`config.mk`:
```
export PLATFORM = ihp-sg13g2
export DESIGN_NAME = spwtcr_link_fsm
export DESIGN_NICKNAME = d
export VERILOG_FILES = /design/src/rtl/spwtcr_link_fsm.sv
export SDC_FILE = /design/constraint.sdc
export NUM_CORES = 1
export LEC_CHECK = 0
export ABC_AREA = 1
export BUFFER_PORTS_ARGS = -buffer_cell sg13g2_buf_1
export CAP_MARGIN = 20
export CORE_AREA = 18 18 81 84
export CTS_BUF_LIST = sg13g2_buf_8
export DETAILED_ROUTE_END_ITERATION = 8
export DIE_AREA = 0 0 99 102
export PLACE_DENSITY = 0.51
export SETUP_SLACK_MARGIN = 0.02
export SLEW_MARGIN = 0
export SYNTH_ARGS = -nofsm -noshare
export SYNTH_HDL_FRONTEND = slang
export SYNTH_SLANG_ARGS = --single-unit
```
`constraint.sdc`:
```
create_clock -name CLOCK -period 1.1 [get_ports CLOCK]
set_clock_uncertainty 0.05 [all_clocks]
set_input_delay 0.11 -clock CLOCK [delete_from_list [all_inputs] [get_ports CLOCK]]
set_output_delay 0.11 -clock CLOCK [all_outputs]
set_load 0.02 [all_outputs]
```
`src/rtl/spwtcr_link_fsm.sv`:
```
// SpwTCR SpaceWire link-initialisation state machine: sequences
// ErrorReset -> ErrorWait -> Ready -> Started -> Connecting -> Run.
//
// Ports:
//   CLOCK, RESETn        clock, async active-low reset
//   linkStart            host level: start the link
//   linkDisable          host level: hold the link down
//   autoStart            host level: start on first NULL received
//                        (used only with SPWTCR_LINK_AUTOSTART_EN)
//   after64, after128    FSM timer timeout pulses
//   gotNULL, gotFCT      receiver event pulses
//   gotNChar, gotTimeCode
//   rxError              disconnect/parity/escape error pulse
//   creditError          credit-overflow pulse
//   enableTimer          timer run enable (low clears the timer)
//   enableRx, enableTx   receiver/transmitter enables
//   sendNULLs, sendFCTs  transmitter permissions
//   sendNChars
//   linkState            state code (0..5)
//   linkRunning          high in Run
//
// Configuration macro: SPWTCR_LINK_AUTOSTART_EN enables autoStart.

module spwtcr_link_fsm (
   input  logic       CLOCK,
   input  logic       RESETn,
   input  logic       linkStart,
   input  logic       linkDisable,
   input  logic       autoStart,
   input  logic       after64,
   input  logic       after128,
   input  logic       gotNULL,
   input  logic       gotFCT,
   input  logic       gotNChar,
   input  logic       gotTimeCode,
   input  logic       rxError,
   input  logic       creditError,
   output logic       enableTimer,
   output logic       enableRx,
   output logic       enableTx,
   output logic       sendNULLs,
   output logic       sendFCTs,
   output logic       sendNChars,
   output logic [2:0] linkState,
   output logic       linkRunning
);

   typedef enum logic [2:0] {
      ST_ERROR_RESET = 3'd0,
      ST_ERROR_WAIT  = 3'd1,
      ST_READY       = 3'd2,
      ST_STARTED     = 3'd3,
      ST_CONNECTING  = 3'd4,
      ST_RUN         = 3'd5
   } state_e;

   state_e state_q, state_d;

   logic timer_en_q, timer_en_d;
   logic rx_en_q, rx_en_d;
   logic tx_en_q, tx_en_d;
   logic nulls_q, nulls_d;
   logic fcts_q, fcts_d;
   logic nchars_q, nchars_d;
   logic running_q, running_d;
   logic null_seen_q, null_seen_d;

   logic link_en;
   logic tmo64;
   logic tmo128;
   logic rx_err_any;
   logic state_chg;

   // Timeouts only count while the timer was actually running; a
   // pulse in the clearing cycle is stale from the previous state.
   assign tmo64  = after64  & timer_en_q;
   assign tmo128 = after128 & timer_en_q;

   // Errors before Connecting: any non-NULL character is a protocol
   // violation, as is a receiver error.
   assign rx_err_any = rxError | gotFCT | gotNChar | gotTimeCode;

`ifdef SPWTCR_LINK_AUTOSTART_EN
   assign link_en = !linkDisable &&
                    (linkStart || (autoStart && null_seen_q));
`else
   logic unused_autostart;
   assign unused_autostart = autoStart;
   assign link_en = !linkDisable && linkStart;
`endif

   // Next-state logic: error, then progress, then timeout.
   always_comb begin
      state_d = state_q;
      unique case (state_q)
         ST_ERROR_RESET: begin
            if (tmo64)
               state_d = ST_ERROR_WAIT;
         end
         ST_ERROR_WAIT: begin
            if (rx_err_any)
               state_d = ST_ERROR_RESET;
            else if (tmo128)
               state_d = ST_READY;
         end
         ST_READY: begin
            if (rx_err_any)
               state_d = ST_ERROR_RESET;
            else if (link_en)
               state_d = ST_STARTED;
         end
         ST_STARTED: begin
            if (rx_err_any)
               state_d = ST_ERROR_RESET;
            else if (null_seen_q || gotNULL)
               state_d = ST_CONNECTING;
            else if (tmo128)
               state_d = ST_ERROR_RESET;
         end
         ST_CONNECTING: begin
            if (rxError || gotNChar || gotTimeCode)
               state_d = ST_ERROR_RESET;
            else if (gotFCT)
               state_d = ST_RUN;
            else if (tmo128)
               state_d = ST_ERROR_RESET;
         end
         ST_RUN: begin
            if (rxError || creditError || linkDisable)
               state_d = ST_ERROR_RESET;
         end
         default: state_d = ST_ERROR_RESET;
      endcase
   end

   // Output decode from the next state so that every output is a
   // register aligned with linkState.
   assign state_chg = (state_d != state_q);

   always_comb begin
      timer_en_d = 1'b0;
      rx_en_d    = 1'b0;
      tx_en_d    = 1'b0;
      nulls_d    = 1'b0;
      fcts_d     = 1'b0;
      nchars_d   = 1'b0;
      running_d  = 1'b0;

      rx_en_d = (state_d != ST_ERROR_RESET);

      if (state_d inside {ST_STARTED, ST_CONNECTING, ST_RUN}) begin
         tx_en_d = 1'b1;
         nulls_d = 1'b1;
      end

      if (state_d inside {ST_CONNECTING, ST_RUN})
         fcts_d = 1'b1;

      if (state_d == ST_RUN) begin
         nchars_d  = 1'b1;
         running_d = 1'b1;
      end

      // A one-cycle low pulse on any transition restarts the timer.
      if (!state_chg)
         timer_en_d = state_d inside {ST_ERROR_RESET, ST_ERROR_WAIT,
                                      ST_STARTED, ST_CONNECTING};
   end

   // NULL latch: only meaningful while the receiver is enabled.
   always_comb begin
      null_seen_d = null_seen_q;
      if (state_q == ST_ERROR_RESET)
         null_seen_d = 1'b0;
      else if (gotNULL && rx_en_q)
         null_seen_d = 1'b1;
   end

   always_ff @(posedge CLOCK or negedge RESETn) begin
      if (!RESETn) begin
         state_q     <= ST_ERROR_RESET;
         timer_en_q  <= 1'b0;
         rx_en_q     <= 1'b0;
         tx_en_q     <= 1'b0;
         nulls_q     <= 1'b0;
         fcts_q      <= 1'b0;
         nchars_q    <= 1'b0;
         running_q   <= 1'b0;
         null_seen_q <= 1'b0;
      end else begin
         state_q     <= state_d;
         timer_en_q  <= timer_en_d;
         rx_en_q     <= rx_en_d;
         tx_en_q     <= tx_en_d;
         nulls_q     <= nulls_d;
         fcts_q      <= fcts_d;
         nchars_q    <= nchars_d;
         running_q   <= running_d;
         null_seen_q <= null_seen_d;
      end
   end

   assign linkState   = state_q;
   assign enableTimer = timer_en_q;
   assign enableRx    = rx_en_q;
   assign enableTx    = tx_en_q;
   assign sendNULLs   = nulls_q;
   assign sendFCTs    = fcts_q;
   assign sendNChars  = nchars_q;
   assign linkRunning = running_q;

endmodule
```
* Word-level counts from Yosys, hierarchy flattened *
Cells that the tools add are included.

cells by class
  $add $sub $neg = 0
  $mul = 0
  div/mod/pow operators = 0
  $lt $le $gt $ge = 0
  equal/unequal tests = 10
  shift operators = 0
  multiplexer cells = 18
  bitwise gates (word level) = 5
  reduce and logical (&&, ||, !) cells = 15

operators by type and width
  cell                                                              number
  3-bit 2-to-1 mux                                                  11
  3-bit one-hot mux with 6 select lines                             1
  3-bit == test (second input constant)                             4
  3-bit by 2-bit == test with 1-bit output (second input constant)  3
  3-bit by 1-bit == test with 1-bit output (second input constant)  2
  3-bit logical NOT                                                 2
  1-bit 2-to-1 mux                                                  6
  3-bit nonzero test                                                2
  1-bit logical OR                                                  5
  2-bit nonzero test                                                2
  4-bit nonzero test                                                1
  3-bit inequality test                                             1
  1-bit bitwise OR                                                  3
  1-bit bitwise AND                                                 2
  1-bit logical AND                                                 2
  1-bit logical NOT                                                 1

storage, ports and cells
  register bits after elaboration = 9
  latch bits = 0
  bits in writable memories = 0
  ROM bits = 0
  input bits = 13
  output and inout port bits = 10
  word-level logic and storage cells = 55
  memories = 0

* Longest topological paths before layout *
Gate-level depths: netlist of run 1.

  depth in word-level cells = 8
  mapped depth = 9
  gate-level depth less buffers = 9

* Worst setup path after synthesis of run 1 *
Ideal clock, no wire load.

  kind = flip-flop to flip-flop
  start point = register state_q[0], in the netlist linkState[0]
  end point = register timer_en_q, in the netlist enableTimer
  setup time = 126 ps
  data arrival time = 889 ps
  data required time = 924 ps
  path slack = 35 ps
  cell stages (with the launch flop) = 9
  buffers on the path = 0
  period minus slack after synthesis = 1065 ps
  cell sequence = dfrbpq_1 -> nor2_1 -> nand2_1 -> nor2_1 -> a21oi_2 -> nand3_1 -> nor2b_2 -> nor2_1 -> nor3_2

on the way
  longest elaborated chain between the ends = 7
  elaborated cells on any way between the ends = 25
  classes of those cells = eq/ne: 9; mux: 13; reduce/logical: 3

ends and longest elaborated chain
  what                                                                    RTL line  RTL
  start, declared                                                         57        state_e state_q, state_d;
  start signal, assigned                                                  191       state_q <= state_d;
  3-bit 2-to-1 mux                                                        117, 125
  3-bit 2-to-1 mux (on tied branches)                                     123, 115
  3-bit 2-to-1 mux (on tied branches)                                     121, 113
  3-bit one-hot mux with 6 select lines                                   95        unique case (state_q)
  3-bit by 1-bit == test with 1-bit output, or another cell as far along  166       timer_en_d = state_d inside {ST_ERROR_RESET, ST_ERROR_WAIT,
  4-bit nonzero test                                                      166
  1-bit 2-to-1 mux *                                                      165       if (!state_chg)
  via timer_en_d                                                          59        logic timer_en_q, timer_en_d;
  end signal, assigned                                                    192       timer_en_q <= timer_en_d;
  end, declared                                                           59

The timed path passes the listed nets; every way through them passes the cells marked *.
A chain may end at the register's enable or synchronous reset.

* Worst setup path in the final report of run 1 *
  start point = register state_q[2], in the netlist linkState[2]
  end point = register timer_en_q, in the netlist enableTimer

The elaborated chain is that of the path after synthesis.

==> metrics.yaml, run 1 <==
global_route:
  use_metal2_pct: 8.416
  grtUsagemetal4_pct: 0
  grt_max_degree: 9
  overflow: 0
  antenna_found_initial: 0
  grt_usage_pct: 2.899
  gr-usage-metal3_pct: 3.679
  grt_pass1_wl_mm: 3.110
  top_usage_layer: "Metal2"
  grt_pass1_vias: 482
critical_path:
  slowest_stage: "dfrbpq_2"
  path_class: "register to register"
  critPathMaxFanout: 5
  path_delay_family: "simple AND/OR/NAND/NOR gates"
  crit_chain: "inv_4 -> nand2_2 -> nor3_2 -> buf_2 -> nand2_1 -> nand2_1 -> nor2_2 -> a21oi_2 -> nand2_2 -> nor3_2"
  required_ns: 1.04
  cp-start-kind: "register"
  cp_data_arrival_time_ns: 1.05
  crit_buf_inv: 2
  critPathMaxStageDelay_ns: 0.21
  end_kind: "register"
routing:
  ant_nets: 0
  routedWlPerCell_um: 20.57
  drt_iter0_markers: 44
  vias_per_cell: 5.050
  vias: 510
  dr.pass1.iters: 4
  drc: 0
  drt_wl_total_mm: 2.078
yosys:
  yosys.area.top_type: "dfrbpq_1"
  ys_seq_area_share_pct: 40.83
  synthesis.nets: 82
  synth_area_per_cell_um2: 13.91
  synth.area.top_cells: "dfrbpq_1, nand2_2, nand2_1, nor2_1, a21oi_1"
  ys_ff_latch: 8
  synth_cell_type_count: 21
  syn_area_um2: 959.8
  syn_inst: 69
  yosys.area.top_type_share_pct: 40.83
  yosysWarnings: 1
min_path:
  hp-class: "primary input to register"
clock_network:
  clock-sinks: 8
  cts-buffers-inserted: 3
  clk_pin_slew_ns: 0.02
  postCtsHoldBufs: 0
  htreeDepth: 1
  cts_tree: "done"
  cts-root-buf: "buf_8"
  cts_max_path_buffers: 2
  clock_latency_ns: 0.12
layout:
  layout-drive-gt1-share_pct: 33.66
  mostFrequentLayoutCell: "buf_1"
  nNetsFinal: 116
  antenna_cells: 0
  layout_common_cells: "buf_1, nand2_2, nand2_1"
  synthToLayoutAreaGrowth_pct: 32.89
pwr:
  ir_drop_v: 0.005345
  power.density_nw_per_um2: 767.8
  total_power_uw: 979.3
  p_leak_nw: 175.3
sta:
  whs_ns: 0.1515
  fin_ws_ns: -0.0004466
  fin_tns_setup_ns: -0.0004466
  setup_viol: 1
  rsz0062_at_grt: "yes"
  period_needed_ns: 1.100
  max_freq_ghz: 0.9087
  slew_viol_final: 0
  maxSlewHeadroom_pct: 91.21
  fin_crit_sh_pct: 100.0
  finalHoldViolCount: 0
  tightest_slew_ns: 0.2203
  fanout_violations: 0
run_status:
  violations: "negative setup slack"
  status: "finished, violations left"
floorplanning:
  row_count: 17
  core_um2: 4010
  io_pins: 23
  die_h_um: 102
  die_x_um: 99
  die-area_um2: 10100
  taps: 0
  start_util_pct: 23.94
placement:
  io_buffer_count: 21
  dp_hpwl_mm: 1.707
  place_ws_ns: 0.005826
  globalplace.congestion: 0.4518
flow_run:
  maxCapViolations: 0
==> routing by layer <==
metal	vias up	routed length, µm
Metal4	0	110
Metal5	-	0
Metal2	207	1286
Metal1	289	-
Metal3	14	681
==> cells in the mapped netlist (all sizes together) <==
master,n
nor2b,4
nand4,1
or2,1
a22oi,1
inv,9
nand2b,1
nor2,8
nand2,18
a21oi,6
buf,3
nand3,4
dfrbpq,8
nor3,5
==> logic make-up (layout without fill, tap and decap cells) <==
group / count (synthesis) / in the layout / synth area share (%)
DFF: 8 / 8 / 40.83
and+or+nand+nor: 42 / 42 / 41.59
AOI/OAI and AO/OA: 7 / 7 / 7.936
buffers and inverters: 12 / 44 / 9.641
==> worst min-delay path, cell delays in order <==
cell and delay [ns]:
buf_1 0.06, a21oi_1 0.08, nor2_1 0.04
==> area by class of cell <==
type	count	area (µm²)
Sequential cell	8	397.4
Fill cell	285	2734
Inverter	9	70.76
Timing Repair Buffer	32	235.9
Multi-Input combinational cell	49	500.8
Clock buffer	3	70.76
==> where the power goes <==
part | switching [mW] | internal, mW
Sequential | 0.0232 | 0.460
Clock | 0.0755 | 0.200
Combinational | 0.129 | 0.0905
Total | 0.228 | 0.751
==> registers in the layout, summed over array words and instances (netlist names) <==
| register | cells |
|---|---|
| sendNULLs | 1 |
| enableTimer | 1 |
| linkRunning | 1 |
| linkState | 3 |
| enableRx | 1 |
| null_seen_q | 1 |
==> per-stage QoR <==
stage	cell area (µm²)	util [%]	instances
floorplan	959.8	-	69
global placement	1121	27.96	91
detailed placement	1121	27.96	91
CTS	1198	29.86	94
global route	1276	31.81	101
finish	1276	31.81	101
==> final timing paths <==
path | start | to | slack (ns) | cells after the start
setup / recovery | linkState[2] | enableTimer | -0.0004 | 10
hold / removal | gotNULL | null_seen_q | 0.15 | 3
setup reg to reg | linkState[2] | enableTimer | -0.0004 | 10
hold reg to reg | null_seen_q | null_seen_q | 0.25 | 2
max in group asynchronous | RESETn | linkState[1] | 0.69 | 1
min in group asynchronous | RESETn | sendNULLs | 0.29 | 1
==> timing repair <==
item / in CTS / in global routing
gates cloned: 0 / 0
endpoints found under the setup margin: 1 / 3
setup buffers: 0 / 7
pin swaps: 2 / 6
resized for setup: 2 / 7
Note: power is estimated with default switching activity, not from simulation.
==> inputs of run 2 (changes only) <==
Settings changed: BUFFER_PORTS_ARGS -buffer_cell sg13g2_buf_1 to -buffer_cell sg13g2_buf_4.
==> run 2 against run 1 <==
Net effect: the run now ends clean; design area increased by 11%; non-clock buffer count unchanged; critical path depth decreased by 1; critical endpoint unchanged.
==> metrics.yaml, run 2 (same netlist as run 1, synthesis figures left out) <==
global_route:
  antenna_found_initial: 0
  grt_pass1_wl_mm: 3.060
  overflow: 0
  grt_max_degree: 9
  grt_usage_pct: 2.931
  grt_pass1_vias: 501
critical_path:
  cp_data_arrival_time_ns: 1.00
  critPathMaxFanout: 5
  cp-start-kind: "register"
  crit_buf_inv: 1
  path_delay_family: "simple AND/OR/NAND/NOR gates"
  crit_top_cell: "nand2_2"
  critPathMaxStageDelay_ns: 0.20
  reg2reg_slack_ns: 0.05
  required_ns: 1.05
  slowest_stage: "dfrbpq_2"
  end_kind: "register"
  path_class: "register to register"
  crit_chain: "inv_4 -> nand2_2 -> nor3_2 -> nand3_1 -> nand3_1 -> nor2b_2 -> nand2_2 -> nand2_2 -> nor3_2"
placement:
  io_buffer_count: 21
  globalplace.congestion: 0.4520
  dp_hpwl_mm: 1.665
sta:
  maxSlewHeadroom_pct: 93.25
  max_freq_ghz: 0.9499
  setup_viol: 0
  fanout_violations: 0
  tightest_slew_ns: 0.1692
  fin_crit_sh_pct: 95.71
  rsz0062_at_grt: "yes"
  finalHoldViolCount: 0
  slew_viol_final: 0
  whs_ns: 0.1343
  period_needed_ns: 1.053
layout:
  largest_register_ffs: 3
  synthToLayoutAreaGrowth_pct: 47.83
  fill_cells: 275
  layout-drive-gt1-share_pct: 51.49
  nNetsFinal: 116
  mostFrequentLayoutCell: "buf_4"
  fin_util_pct: 35.38
  antenna_cells: 0
  layout_common_cells: "buf_4, nand2_2, buf_1"
clock_network:
  cts_tree: "done"
  postCtsHoldBufs: 0
  clk_pin_slew_ns: 0.02
  htreeDepth: 1
  clock-sinks: 8
  cts-buffers-inserted: 3
  cts_max_path_buffers: 2
  clock_latency_ns: 0.12
  cts-root-buf: "buf_8"
floorplanning:
  die-area_um2: 10100
  core_um2: 4010
  die_x_um: 99
  die_h_um: 102
  start_util_pct: 23.94
  io_pins: 23
  row_count: 17
  taps: 0
routing:
  vias: 520
  drt_iter0_markers: 26
  vias_per_cell: 5.149
  drt_wl_total_mm: 2.038
  drc: 0
  ant_nets: 0
  routedWlPerCell_um: 20.18
  dr.pass1.iters: 4
flow_run:
  maxCapViolations: 0
run_status:
  status: "complete, no violations"
pwr:
  p_leak_nw: 170.3
  ir_drop_v: 0.009547
  power.density_nw_per_um2: 718.5
min_path:
  hp-class: "primary input to register"
==> run 2: layout make-up <==
cell class | instances | area, µm² | area share, %
multi-input combinational | 49 | 493.5 | 34.78
sequential | 8 | 397.4 | 28.01
timing repair buffer | 32 | 386.5 | 27.24
clock buffer | 3 | 70.76 | 4.987
inverter | 9 | 70.76 | 4.987
==> run 2: report_power, final <==
group	internal [mW]	switching, mW
logic	0.128	0.126
clock network	0.200	0.0788
registers	0.461	0.0256
total	0.789	0.230
==> run 2: worst paths after layout <==
path / from / to / depth (start not counted)
max in group asynchronous: RESETn / null_seen_q / 1
worst min-delay path: gotNULL / null_seen_q / 3
min in group asynchronous: RESETn / enableTimer / 1
worst max register to register: linkState[2] / enableTimer / 9
worst min register to register: null_seen_q / null_seen_q / 2
worst max-delay path: linkState[2] / enableTimer / 9
==> run 2: timing repair <==
action,4_1_cts,5_1_grt
resized for setup,4,2
pin swaps,2,4
setup endpoints to repair,1,3
setup buffers,0,7
==> run 2: worst min-delay path: cells and delay by family <==
family | cells | cell delay, ns
simple gates | 1 | 0.04
compound gates | 1 | 0.07
buf+inv | 1 | 0.06
==> run 2: routing by layer <==
layer | vias to the layer above | global-route usage [%] | routed length (µm)
Metal5 | - | 0 | 0
Metal4 | 0 | 0 | 60
Metal3 | 14 | 4.125 | 764
Metal2 | 220 | 7.992 | 1214
Metal1 | 286 | - | -
==> run 2: metrics by stage <==
step / setup TNS [ns] / power [mW] / cell area (µm²) / worst slack [ns] / cells
global route: -0.1023 / 1.070 / 1419 / -0.05254 / 101
CTS: 0 / 1.003 / 1364 / 0.02930 / 94
global placement: 0 / 0.7170 / 1274 / 0.001370 / 91
finish: 0 / 1.019 / 1419 / 0.04721 / 101
detailed placement: -0.007946 / 0.7164 / 1274 / -0.007946 / 91
floorplan: 0 / 0.6106 / 959.8 / 0.03515 / 69
==> inputs of run 3 (changes only) <==
==> constraint.sdc (replaced) <==
create_clock -name CLOCK -period 1.1 [get_ports CLOCK]
set_clock_uncertainty 0.05 [all_clocks]
set_input_delay 0.055 -clock CLOCK [delete_from_list [all_inputs] [get_ports CLOCK]]
set_output_delay 0.055 -clock CLOCK [all_outputs]
set_load 0.02 [all_outputs]
==> run 3 against run 2 <==
Net effect: clock-buffer cell count stayed put; sequential power hardly changed; global-route usage is 0.073 points lower; clock power hardly changed; critical path type unchanged; largest power group unchanged; power is 0.16% lower; register-to-register slack hardly changed; critical endpoint is now enableRx.
==> metrics.yaml, run 3 (same netlist as run 1, synthesis figures left out) <==
run_status:
  status: "complete, no violations"
critical_path:
  critPathMaxFanout: 5
  cp_data_arrival_time_ns: 1.01
  end_kind: "register"
  r2r-end: "enableRx"
  path_class: "register to register"
  rr_startpoint: "enableTimer"
  required_ns: 1.04
  cp-startpoint: "enableTimer"
  worstSetupEndpoint: "enableRx"
  cp-start-kind: "register"
  worst_r2r_path_depth: 8
  reg2reg_slack_ns: 0.03
placement:
  globalplace.congestion: 0.4519
  io_buffer_count: 21
  place_ws_ns: -0.007423
  place_area_um2: 1274
  dp_hpwl_mm: 1.662
global_route:
  grt_pass1_wl_mm: 3.060
  grt_pass1_vias: 488
  grt_usage_pct: 2.858
  grt_max_degree: 9
  overflow: 0
  antenna_found_initial: 0
floorplanning:
  taps: 0
  core_um2: 4010
  row_count: 17
  die_x_um: 99
  start_util_pct: 23.94
  die-area_um2: 10100
  io_pins: 23
  die_h_um: 102
sta:
  slew_viol_final: 0
  fin_tns_setup_ns: 0
  finalHoldViolCount: 0
  period_needed_ns: 1.065
  setup_viol: 0
  rsz0062_at_grt: "yes"
  fanout_violations: 0
  tightest_slew_ns: 0.1562
  fin_ws_ns: 0.03453
  whs_ns: 0.08643
  fin_crit_sh_pct: 96.86
  maxSlewHeadroom_pct: 93.77
  max_freq_ghz: 0.9386
pwr:
  switchingPower_uw: 226.7
  swShare_pct: 22.27
  power.density_nw_per_um2: 728.5
  p_leak_nw: 173.1
  ir_drop_v: 0.003850
  p_comb_share_pct: 25.1
  p_int_uw: 790.9
  seq_power_share_pct: 47.7
  p_clk_share_pct: 27.2
flow_run:
  maxCapViolations: 0
clock_network:
  htreeDepth: 1
  clock_latency_ns: 0.12
  clk_pin_slew_ns: 0.02
  cts_max_path_buffers: 2
  postCtsHoldBufs: 0
  cts-buffers-inserted: 3
  clock-sinks: 8
  cts-root-buf: "buf_8"
  cts_tree: "done"
routing:
  wl_metal2_mm: 1.180
  dr.pass1.iters: 4
  dr_wl_metal4_um: 5
  drc: 0
  drt_wl_total_mm: 1.941
  route.metal3.wl_um: 756
  routedWlPerCell_um: 19.81
  vias_per_cell: 5.041
  vias: 494
  ant_nets: 0
  drt_iter0_markers: 32
  dr.max_layer_used: "Metal4"
min_path:
  holdCritStartpoint: "gotNULL"
  hp-class: "primary input to register"
layout:
  nNetsFinal: 113
  largest_register_ffs: 3
  layout_common_cells: "buf_4, nand2_2, nand2_1"
  layout-drive-gt1-share_pct: 53.06
  antenna_cells: 0
  fin_area_um2: 1397
  synthToLayoutAreaGrowth_pct: 45.56
  fill_cells: 269
  mostFrequentLayoutCell: "buf_4"
-- run 3: layout make-up --
type	count	area (µm²)	share of cell area [%]
Multi-Input combinational cell	49	493.5	35.32
Sequential cell	8	397.4	28.44
Timing Repair Buffer	29	364.7	26.10
Clock buffer	3	70.76	5.065
Inverter	9	70.76	5.065
-- run 3: how the worst min path moves through the flow --
| stage | depth (start not counted) | end |
|---|---|---|
| floorplan | 0 | enableRx |
| global placement | 3 | null_seen_q |
| detailed placement | 3 | null_seen_q |
| CTS | 3 | null_seen_q |
| global route | 1 | linkRunning |
| finish | 3 | null_seen_q |
-- run 3: what timing repair did --
action                                  in CTS  in global routing
endpoints found under the hold margin        0                  0
setup buffers                                0                  4
pin swaps                                    2                  4
endpoints found under the setup margin       1                  3
gates resized for setup                      3                  3
-- run 3: layer usage --
metal | GRT usage [%] | vias to the layer above
Metal1 | - | 282
Metal3 | 4.088 | 2
Metal2 | 7.710 | 210
Metal4 | 0 | 0
Metal5 | 0 | -
-- run 3: power by group through the flow --
| stage | sequential [mW] | combinational [mW] | clock, mW |
|---|---|---|---|
| after global routing | 0.489 | 0.281 | 0.296 |
| final | 0.485 | 0.255 | 0.277 |
| after detailed placement | 0.483 | 0.233 | 0 |
| after floorplan | 0.507 | 0.104 | 0 |
| after CTS | 0.481 | 0.235 | 0.282 |
| after global placement | 0.483 | 0.234 | 0 |
-- run 3: worst max-delay path, stage by stage, from the launching register on --
cell and delay, ns:
dfrbpq_2 0.19, nand2_2 0.08, nand2_2 0.05, nand2_2 0.05
a21oi_2 0.09, nand3_1 0.12, nor2b_2 0.12, buf_1 0.10
nand4_1 0.07
-- run 3: per-stage QoR --
| stage | utilization, % | instances | total power, mW |
|---|---|---|---|
| 2_1_floorplan | - | 69 | 0.6106 |
| 3_3_place_gp | 31.76 | 91 | 0.7169 |
| 3_5_place_dp | 31.76 | 91 | 0.7160 |
| 4_1_cts | 33.85 | 94 | 0.9972 |
| 5_1_grt | 34.84 | 98 | 1.067 |
| 6_report | 34.84 | 98 | 1.018 |
